==> config.mk <==
export PLATFORM = asap7
export DESIGN_NAME = matser
export DESIGN_NICKNAME = d
export VERILOG_FILES = /design/src/rtl/matser.sv
export SDC_FILE = /design/constraint.sdc
export NUM_CORES = 1
export LEC_CHECK = 0
export BUFFER_PORTS_ARGS = -buffer_cell BUFx2_ASAP7_75t_R
export CELL_PAD_IN_SITES_DETAIL_PLACEMENT = 1
export CELL_PAD_IN_SITES_GLOBAL_PLACEMENT = 1
export CORE_MARGIN = 1.2
export CORE_UTILIZATION = 38
export CORNER = BC
export CTS_CLUSTER_SIZE = 28
export DETAILED_ROUTE_END_ITERATION = 10
export PLACE_DENSITY_LB_ADDON = 0.1
export SLEW_MARGIN = 15
export SYNTH_ARGS = -nofsm -noshare
export SYNTH_HDL_FRONTEND = slang
export SYNTH_SLANG_ARGS = --single-unit
==> constraint.sdc <==
# times in ps, capacitances in fF
create_clock -name clk -period 151 [get_ports clk]
set_input_delay 0 -clock clk [delete_from_list [all_inputs] [get_ports clk]]
set_output_delay 0 -clock clk [all_outputs]
set_load 10 [all_outputs]
==> src/rtl/matser.sv <==
// Matrix result serializer: captures a ROWS x COLS matrix through a valid/ready
// handshake and streams its elements in row-major order, one per accepted beat.
module matser #(
    parameter int ROWS  = 1,
    parameter int COLS  = 1,
    parameter int WIDTH = 16,
    localparam int RW   = $clog2(ROWS + 1),
    localparam int CW   = $clog2(COLS + 1)
) (
    input  logic                              clk,
    input  logic                              reset_l,
    input  logic                              in_valid,
    output logic                              in_ready,
    input  logic [ROWS:1][COLS:1][WIDTH-1:0]  in_mat,
    output logic                              out_valid,
    input  logic                              out_ready,
    output logic [WIDTH-1:0]                  out_data,
    output logic [RW-1:0]                     out_row,
    output logic [CW-1:0]                     out_col,
    output logic                              out_last
);

    typedef enum logic {
        S_IDLE,
        S_STREAM
    } state_t;

    localparam logic [RW-1:0] ROW_ONE  = RW'(1);
    localparam logic [CW-1:0] COL_ONE  = CW'(1);
    localparam logic [RW-1:0] ROW_LAST = RW'(ROWS);
    localparam logic [CW-1:0] COL_LAST = CW'(COLS);

    state_t                             r_state;
    state_t                             w_state_nxt;
    logic [RW-1:0]                      r_row;
    logic [RW-1:0]                      w_row_nxt;
    logic [CW-1:0]                      r_col;
    logic [CW-1:0]                      w_col_nxt;
    logic [ROWS:1][COLS:1][WIDTH-1:0]   r_mat;
    logic                               w_at_last;
    logic                               w_out_fire;
    logic                               w_in_fire;

    always_ff @(posedge clk or negedge reset_l) begin
        if (!reset_l) begin
            r_state <= S_IDLE;
            r_row   <= ROW_ONE;
            r_col   <= COL_ONE;
            r_mat   <= '0;
        end else begin
            r_state <= w_state_nxt;
            r_row   <= w_row_nxt;
            r_col   <= w_col_nxt;
            if (w_in_fire) begin
                r_mat <= in_mat;
            end
        end
    end

    // A capture always restarts at (1,1); the final beat also rewinds the
    // counters so they never step past ROWS/COLS.
    always_comb begin
        w_state_nxt = r_state;
        w_row_nxt   = r_row;
        w_col_nxt   = r_col;
        if (w_in_fire) begin
            w_state_nxt = S_STREAM;
            w_row_nxt   = ROW_ONE;
            w_col_nxt   = COL_ONE;
        end else if (w_out_fire) begin
            if (w_at_last) begin
                w_state_nxt = S_IDLE;
                w_row_nxt   = ROW_ONE;
                w_col_nxt   = COL_ONE;
            end else if (r_col == COL_LAST) begin
                w_row_nxt   = r_row + ROW_ONE;
                w_col_nxt   = COL_ONE;
            end else begin
                w_col_nxt   = r_col + COL_ONE;
            end
        end
    end

    // in_ready reopens on the final accepted beat for zero-bubble back-to-back.
    always_comb begin
        w_at_last  = (r_row == ROW_LAST) && (r_col == COL_LAST);
        out_valid  = (r_state == S_STREAM);
        out_last   = out_valid & w_at_last;
        out_data   = out_valid ? r_mat[r_row][r_col] : '0;
        out_row    = r_row;
        out_col    = r_col;
        w_out_fire = out_valid & out_ready;
        in_ready   = (r_state == S_IDLE) | (w_out_fire & w_at_last);
        w_in_fire  = in_valid & in_ready;
    end

endmodule
==> asap7_excerpts/config.mk <==
# Excerpt of asap7/config.mk
# The design's config.mk overrides what is set with ?=.
export DONT_USE_CELLS          = *x1p*_ASAP7* *xp*_ASAP7*
export DONT_USE_CELLS          += SDF* ICG*
export IO_PLACER_H             ?= M4
export IO_PLACER_V             ?= M5
export MIN_ROUTING_LAYER       ?= M2
export MIN_CLK_ROUTING_LAYER   ?= M4
export MAX_ROUTING_LAYER       ?= M7
==> asap7_excerpts/tech.lef <==
# Excerpt of asap7/lef/asap7_tech_1x_201209.lef
LAYER M1
  TYPE ROUTING ;
  DIRECTION VERTICAL ;
  PITCH 0.036 ;
  WIDTH 0.018 ;
END M1
LAYER M2
  TYPE ROUTING ;
  DIRECTION HORIZONTAL ;
  WIDTH 0.018 ;
  PITCH 0.045 0.036 ;
END M2
LAYER M3
  TYPE ROUTING ;
  DIRECTION VERTICAL ;
  PITCH 0.036 ;
  WIDTH 0.018 ;
END M3
LAYER M4
  TYPE ROUTING ;
  DIRECTION HORIZONTAL ;
  PITCH 0.048 ;
  WIDTH 0.024 ;
END M4
LAYER M5
  TYPE ROUTING ;
  DIRECTION VERTICAL ;
  PITCH 0.048 ;
  WIDTH 0.024 ;
END M5
LAYER M6
  TYPE ROUTING ;
  DIRECTION HORIZONTAL ;
  PITCH 0.064 ;
  WIDTH 0.032 ;
END M6
LAYER M7
  TYPE ROUTING ;
  DIRECTION VERTICAL ;
  PITCH 0.064 ;
  WIDTH 0.032 ;
  TYPE ROUTING ;
  DIRECTION VERTICAL ;
END M7
# Excerpt of asap7/lef/asap7sc7p5t_28_R_1x_220121a.lef
SITE asap7sc7p5t
  CLASS CORE ;
  SIZE 0.054 BY 0.270 ;
END asap7sc7p5t
==> asap7_excerpts/setRC.tcl <==
# Excerpt of asap7/setRC.tcl
# Resistance in kohm and capacitance in fF, per um of wire. Final timing uses extracted values instead.
set_layer_rc -layer M2 -resistance 4.62311E-02 -capacitance 1.84542E-01
set_layer_rc -layer M3 -resistance 3.63251E-02 -capacitance 1.53955E-01
set_layer_rc -layer M4 -resistance 2.03083E-02 -capacitance 1.89434E-01
set_layer_rc -layer M5 -resistance 1.93005E-02 -capacitance 1.71593E-01
set_layer_rc -layer M6 -resistance 1.18619E-02 -capacitance 1.76146E-01
set_layer_rc -layer M7 -resistance 1.25311E-02 -capacitance 1.47030E-01
set_wire_rc -signal -resistance 3.23151E-02 -capacitance 1.73323E-01
set_wire_rc -clock -resistance 5.13971E-02 -capacitance 1.44549E-01
==> asap7_excerpts/cells.lib <==
/* An excerpt, not the whole library; the values are those that the flow read. It holds, for a
   selection of cell families, the type with the most instances after synthesis. It also covers part
   of the worst setup path after synthesis. Some of that path's arcs have their delay table, in
   full. The other tables are samples, cut to their first index points. All files have the units and
   conditions of the first. Everything else is left out. */
/* asap7/lib/NLDM/asap7sc7p5t_AO_RVT_FF_nldm_211120.lib.gz */
library (asap7sc7p5t_AO_RVT_FF_nldm_211120) {
  delay_model : table_lookup;
  capacitive_load_unit (1,ff);
  leakage_power_unit : "1pW";
  time_unit : "1ps";
  voltage_unit : "1V";
  nom_temperature : 0;
  nom_voltage : 0.77;
  operating_conditions (PVT_0P77V_0C) {
    process : 1;
    temperature : 0;
    voltage : 0.77;
  }
  cell (AO21x2_ASAP7_75t_R) {
    area : 0.10206;
    leakage_power () {
      value : 117.924;
    }
    pin (Y) {
      direction : output;
      function : "(A1 * A2) + (B)";
    }
    pin (A1) {
      direction : input;
      capacitance : 0.619635;
    }
    pin (A2) {
      direction : input;
      capacitance : 0.635558;
    }
    pin (B) {
      direction : input;
      capacitance : 0.635811;
    }
  }
}
/* asap7/lib/NLDM/asap7sc7p5t_INVBUF_RVT_FF_nldm_220122.lib.gz */
library (asap7sc7p5t_INVBUF_RVT_FF_nldm_211120) {
  lu_table_template (delay_template_7x7_x1) {
    variable_1 : input_net_transition;
    variable_2 : total_output_net_capacitance;
  }
  cell (BUFx6f_ASAP7_75t_R) {
    area : 0.1458;
    pin (Y) {
      direction : output;
      function : "A";
      timing () {
        related_pin : "A";
        timing_sense : positive_unate;
        timing_type : combinational;
        cell_fall (delay_template_7x7_x1) {
          index_1 ("5, 10, 20, 40, 80, 160, 320");
          index_2 ("2.88, 5.76, 11.52, 23.04, 46.08, 92.16, 184.32");
          values ( \
            "11.6621, 13.293, 16.0337, 20.8956, 30.1405, 48.369, 84.7359", \
            "13.3651, 14.9841, 17.745, 22.5971, 31.841, 50.0699, 86.4332", \
            "16.4406, 18.0847, 20.795, 25.6444, 34.9128, 53.1437, 89.5148", \
            "20.8547, 22.59, 25.426, 30.38, 39.6808, 57.9089, 94.2168", \
            "27.0463, 28.9333, 31.9833, 37.1106, 46.4456, 64.7215, 101.006", \
            "35.7222, 37.8226, 41.1084, 46.4533, 55.8543, 74.0139, 110.301", \
            "48.2373, 50.5824, 54.2681, 60.1279, 69.7688, 87.9994, 124.265" \
          );
        }
      }
    }
    pin (A) {
      direction : input;
      capacitance : 1.33316;
    }
  }
  cell (INVx1_ASAP7_75t_R) {
    area : 0.04374;
    leakage_power () {
      value : 32.6162;
    }
    pin (Y) {
      direction : output;
      function : "!A";
      timing () {
        related_pin : "A";
        timing_sense : negative_unate;
        timing_type : combinational;
        cell_rise (delay_template_7x7_x1) {
          index_1 ("5, 10, 20, 40, 80, 160, 320");
          index_2 ("0.72, 1.44, 2.88, 5.76, 11.52, 23.04, 46.08");
          values ( \
            "5.14806, 7.10554, 10.9386, 18.4988, 33.611, 63.8098, 124.057", \
            "6.61307, 8.77241, 12.5882, 20.1878, 35.2695, 65.3812, 125.717", \
            "8.68634, 11.5546, 16.0743, 23.6779, 38.7117, 68.7532, 129.057", \
            "11.5826, 15.3862, 21.4407, 30.6086, 45.8807, 76.0423, 136.01", \
            "15.5679, 20.7902, 28.861, 41.2033, 59.6935, 89.9615, 149.886", \
            "21.3729, 28.3053, 39.0587, 55.8996, 80.5968, 117.616, 178.899", \
            "30.1036, 39.2435, 53.6985, 75.924, 109.691, 159.007, 233.942" \
          );
        }
      }
    }
    pin (A) {
      direction : input;
      capacitance : 0.683716;
    }
  }
}
/* asap7/lib/NLDM/asap7sc7p5t_OA_RVT_FF_nldm_211120.lib.gz */
library (asap7sc7p5t_OA_RVT_FF_nldm_211120) {
  cell (OA211x2_ASAP7_75t_R) {
    area : 0.11664;
    leakage_power () {
      value : 109.87;
    }
    pin (Y) {
      direction : output;
      function : "(A1 * B * C) + (A2 * B * C)";
    }
    pin (A1) {
      direction : input;
      capacitance : 0.541166;
    }
    pin (A2) {
      direction : input;
      capacitance : 0.570419;
    }
    pin (B) {
      direction : input;
      capacitance : 0.437017;
    }
    pin (C) {
      direction : input;
      capacitance : 0.447261;
    }
  }
}
/* asap7/lib/NLDM/asap7sc7p5t_SIMPLE_RVT_FF_nldm_211120.lib.gz */
library (asap7sc7p5t_SIMPLE_RVT_FF_nldm_250407) {
  cell (NOR2x1_ASAP7_75t_R) {
    area : 0.08748;
    cell_leakage_power : 45.8729;
    leakage_power () {
      value : 45.8729;
    }
    pin (Y) {
      direction : output;
      function : "(!A * !B)";
    }
    pin (A) {
      direction : input;
      capacitance : 1.08944;
    }
    pin (B) {
      direction : input;
      capacitance : 1.10419;
    }
  }
}
/* asap7/lib/NLDM/asap7sc7p5t_SEQ_RVT_FF_nldm_220123.lib */
library (asap7sc7p5t_SEQ_RVT_FF_nldm_220123) {
  power_lut_template (passive_power_template_7x1) {
    variable_1 : input_transition_time;
  }
  cell (DFFASRHQNx1_ASAP7_75t_R) {
    area : 0.37908;
    leakage_power () {
      value : 190.671;
    }
    pin (QN) {
      direction : output;
      function : "IQN";
    }
    pin (CLK) {
      direction : input;
      capacitance : 0.503152;
      internal_power () {
        when : "(!D * !RESETN * !SETN * !QN)";
        rise_power (passive_power_template_7x1) {
          index_1 ("5, 10");
          values ( \
            "0.3345, 0.32966" \
          );
        }
      }
    }
    pin (D) {
      direction : input;
      capacitance : 0.623429;
    }
    pin (RESETN) {
      direction : input;
      capacitance : 0.802909;
    }
    pin (SETN) {
      direction : input;
      capacitance : 1.16446;
    }
    ff (IQN,IQNN) {
      clear : "!SETN";
      clocked_on : "CLK";
      next_state : "!D";
      preset : "!RESETN";
    }
  }
}
# [Word-level counts from Yosys, hierarchy flattened]
# Index checks and enable logic that the tools add are counted.
# W data, S select, Z words.
[totals] input_bits=20 register_bits=19
[classes] n_reduce_logical=6 addsub=2 n_lt_le_gt_ge=2 muxes=16 bitwise_logic=6
[ops] cell="$mux W16" count=5
[ops] cell="$mux W1" count=11
[ops] cell="$and A1 B1 Y1" count=4
[ops] cell="$lt A1 B2 Y1 const B" count=2
[ops] cell="$reduce_and A2 Y1" count=2
[ops] cell="$reduce_bool A2 Y1" count=2
[ops] cell="$reduce_bool A3 Y1" count=1
[ops] cell="$add A1 B1 Y1 const B" count=2
[ops] cell="$logic_and A1 B1 Y1" count=1
[ops] cell="$not A1 Y1" count=1
[ops] cell="$or A1 B1 Y1" count=1

# [Logic depth before layout (Yosys ltp)]
[logic_depth] ltp_word=6 ltp_mapped=5 depth_no_buf=2

# [Least setup slack after synthesis]
# No wires, ideal clock.
[synth_timing] kind="reg2out" from="register r_state (netlist: out_valid)" to="output out_valid" path_stages_with_launch=6 arrival_time_ps=166.0 t_required_ps=151.0 n_path_buf=4 path_slack_ps=-15.0 cell_sequence="DFFASRHQNx1 > BUFx6f > BUFx12f > BUFx3 > INVx1 > BUFx2"
[synth_rtl] item="from (decl)" line="33" text="state_t r_state;"
[synth_rtl] item="from (signal assigned)" line="51" text="r_state <= w_state_nxt;"
[synth_rtl] item="to (decl)" line="15" text="output logic out_valid,"
# No word-level cell between the ends.

# [Final worst setup path]
[layout_timing] from="register r_state (netlist: out_valid)" to="output in_ready"
[layout_between] elab_chain_len=3
[layout_lines] item="$and A1 B1 Y1" line="92" text="w_out_fire = out_valid & out_ready;"
[layout_lines] item="$and A1 B1 Y1" line="93" text="in_ready = (r_state == S_IDLE) | (w_out_fire & w_at_last);"
[layout_lines] item="$or A1 B1 Y1 *" line="93"
[layout_lines] item="to (decl)" line="13" text="output logic in_ready,"
# Mark *: on every way between the ends. The rest lies on a longest branch, timed or not.

# [Cells and area after synthesis, for the excerpt's cell types]
[synth_cells_by_type] cell_type="INVx1" count=18 area_um2=0.787
[synth_cells_by_type] cell_type="DFFASRHQNx1" count=17 area_um2=6.444
[synth_cells_by_type] cell_type="OA211x2" count=16 area_um2=1.866
[synth_cells_by_type] cell_type="NOR2x1" count=16 area_um2=1.400
[synth_cells_by_type] cell_type="AO21x2" count=11 area_um2=1.123
[synth_cells_by_type] cell_type="BUFx6f" count=4 area_um2=0.583
[synth_cells_by_type] cell_type="types not in the excerpt (9)" count=16 area_um2=1.545
[synth_cells_by_type] cell_type="total" count=98 area_um2=13.749

# [Cell delays on the worst setup path before layout]
# No wires, ideal clock.
[synth_launch] kind="reg2out" launch_clk_at_ps=0.0
[synth_path_arcs] cell_type="DFFASRHQNx1" pins="CLK -> QN" edge_in_out="rise -> fall" input_transition_ps=0.0 fanout=1 load_fF=1.33 cell_delay_ps=38.3 t_out_ps=38.3
[synth_path_arcs] cell_type="BUFx6f" pins="A -> Y" edge_in_out="fall -> fall" input_transition_ps=18.3 fanout=8 load_fF=7.86 cell_delay_ps=18.6 t_out_ps=56.9
[synth_path_arcs] cell_type="BUFx12f" pins="A -> Y" edge_in_out="fall -> fall" input_transition_ps=10.3 fanout=10 load_fF=9.43 cell_delay_ps=15.1 t_out_ps=71.9
[synth_path_arcs] cell_type="BUFx3" pins="A -> Y" edge_in_out="fall -> fall" input_transition_ps=8.3 fanout=10 load_fF=10.55 cell_delay_ps=21.6 t_out_ps=93.5
[synth_path_arcs] cell_type="INVx1" pins="A -> Y" edge_in_out="fall -> rise" input_transition_ps=20.4 fanout=2 load_fF=10.58 cell_delay_ps=36.4 t_out_ps=129.9
[synth_path_arcs] cell_type="BUFx2" pins="A -> Y" edge_in_out="rise -> rise" input_transition_ps=64.7 fanout=1 load_fF=10.00 cell_delay_ps=36.1 t_out_ps=166.0
[synth_path_end] arrival_time_ps=166.0 t_required_ps=151.0 path_slack_ps=-15.0

==> qor.yml <==
synth_commonest_cells: "INVx1, DFFASRHQNx1, NOR2x1, OA211x2, AO21x2"
cts_buffer_depth: 2
worstPathCellList: "BUFx6f > OR2x2 > BUFx6f"
use_m3: 0.128
reg2reg_depth: 4
cts_tree: "done"
hold_class: "input pin to register"
critical_path_buf_inv_count: 2
htreeDepth: 1
route.detailed.drc: 0
hold_slack_ps: 1.03
die_w_um: 8.42
port_buffers: 38
ir_worst_vdd_uv: 7100
path_max_fanout: 8
wirelength_um: 336
synth_cell_type_count: 15
crit_top_cell: "BUFx6f"
fin_cells: 208
wl_per_cell_um: 1.62
critPathSlowestCell: "DFFASRHQNx1"
grt_use_m4: 0.0209
worstMarginPinSlew_ps: 58.0
rsz0062_at_grt: "yes"
area_growth_pct: 49.5
synth-async-reset-ratio: 1.00
grt_pass1_wl_um: 532
yosys_warnings: 1
grt_pass1_vias: 1134
cp-start-kind: "register"
die_area_um2: 70.8
post-route-period-util: 1.01
dieHeight_um: 8.42
yosys-top-cells-area: "DFFASRHQNx1, OA211x2, NOR2x1, AO21x2, INVx1"
slew_headroom: 0.819
dp_hpwl_um: 222
gr-total-overflow: 0
synth.largest_area_cell: "DFFASRHQNx1"
yosysMostFrequentCell: "INVx1"
vias_per_cell: 5.30
firstDrtPassIters: 2
ioPinCount: 41
power.leakage_uw: 0.0104
syn_area_um2: 13.7
floorplan.initialDensity: 0.408
slew_viol_final: 0
power_density_nw_per_um2: 26700
synth_top_area_share: 0.469
coreArea_um2: 33.7
vias: 1103
drive_above_1_share: 0.548
fin_area_um2: 20.6
synth_cells: 98
dp_cells: 187
worst_hold_path.endpoint: "r_mat[12]"
cts_root_buf: "BUFx2"
m2_usage: 0.120
reg2reg_from: "out_valid"
r2r-end: "r_mat[5]"
status: "finished, violations left"
fin_skew_ps: 3.52
place_area_um2: 17.4
ys_seq_elements: 17
path_delay_family: "flip-flops"
synthFlopType: "DFFASRHQNx1"
finalSetupViolCount: 2
fin_ws_ps: -2.01
hold_depth: 3
worstHoldStart: "in_mat[12]"
layout.nets: 187
cap_violations: 0
criticalPathCategory: "register to primary output"
gp_congestion: 0.490
rows: 21
postSynthAreaPerCell_um2: 0.140
reg2reg_setup_slack_ps: 5
fin_util: 0.610
cts_buffers: 3
grt_use_total: 0.0607
timing.fmax_ghz: 6.54
critPathArrivalTime_ps: 153
finalHoldViolCount: 0
grt.busiest_layer: "M3"
ys_seq_area_frac: 0.469
insertion_delay_ps: 34
failed_checks: "setup timing"
clkTransAtPathRegs_ps: 25
cp.required_ps: 151
drtAntennaViolNets: 0
fin_crit_ps: 153
grt_max_degree: 19
clock_sinks: 17
dr.first_iter.drc_count: 28
n_antenna_cell: 0
slowest_delay_ps: 57
worstSetupEndpointType: "primary output"
p_total_uw: 549
[routing by layer]
layer / wire (µm) / up-vias
M5: 21 / 0
M6: 0 / 0
M4: 22 / 23
M1: - / 429
M2: 121 / 598
M3: 171 / 53
M7: 0 / -
[sequential cells by signal (all words and copies together), names as in the netlist]
register,count
out_valid,1
r_mat,16
[logic make-up after synthesis]
family,share of synthesized area
AND/OR/NAND/NOR,0.115
AO/OA/AOI/OAI,0.258
other,0.00318
buffers and inverters,0.156
flip-flops,0.469
[layout by cell type, fill, tap and decap left out]
cell / Yosys / layout
NOR2x2: 0 / 1
DFFASRHQNx1: 17 / 17
NOR2x1: 16 / 15
OR2x2: 1 / 1
BUFx2: 3 / 33
INVx2: 0 / 1
AO21x2: 11 / 11
INVx1: 18 / 17
BUFx12: 0 / 1
NAND2x1: 1 / 1
AO21x1: 5 / 5
TIEHIx1: 1 / 19
BUFx4f: 1 / 1
BUFx6f: 4 / 18
OAI21x1: 1 / 1
BUFx3: 2 / 8
OA211x2: 16 / 16
[metrics by stage]
step | TNS (ps) | setup WS, ps
after CTS | -1.18 | -1.18
after detailed placement | 0 | 18.1
final | -2.45 | -2.01
after global routing | -61.8 | -7.10
after global placement | 0 | 19.3
after floorplan | 0 | 2.27
[worst max-delay path by stage]
stage | cells after the start | start | to
4_1_cts | 3 | out_valid | in_ready
2_1_floorplan | 5 | out_valid | out_valid
6_report | 3 | out_valid | in_ready
3_3_place_gp | 2 | out_valid | r_mat[5]
5_1_grt | 3 | out_valid | in_ready
3_5_place_dp | 3 | out_valid | r_mat[12]
[area by class of cell]
type	instances	area [µm²]
Clock buffer	4	0.452
Fill cell	270	13.1
Inverter	18	0.802
Multi-Input combinational cell	51	5.18
Sequential cell	17	6.44
Tap cell	42	1.22
Tie cell	19	0.831
Timing Repair Buffer	57	5.63
[power breakdown]
group,internal (µW),switching [µW]
clock network,71.5,57.0
registers,162,18.3
logic,103,138
total,336,213
[repair_timing]
action	in CTS	in global routing
hold buffers	9	1
setup endpoints to repair	19	19
resized for setup	20	36
setup buffers	5	1
pin swaps	1	0
endpoints found under the hold margin	23	1
cloned	1	0
[tightest hold or removal path, cell delays in order]
cell,delay [ps]
BUFx2,10
OA211x2,24
AO21x2,14
Note: power is estimated with default switching activity, not from simulation.
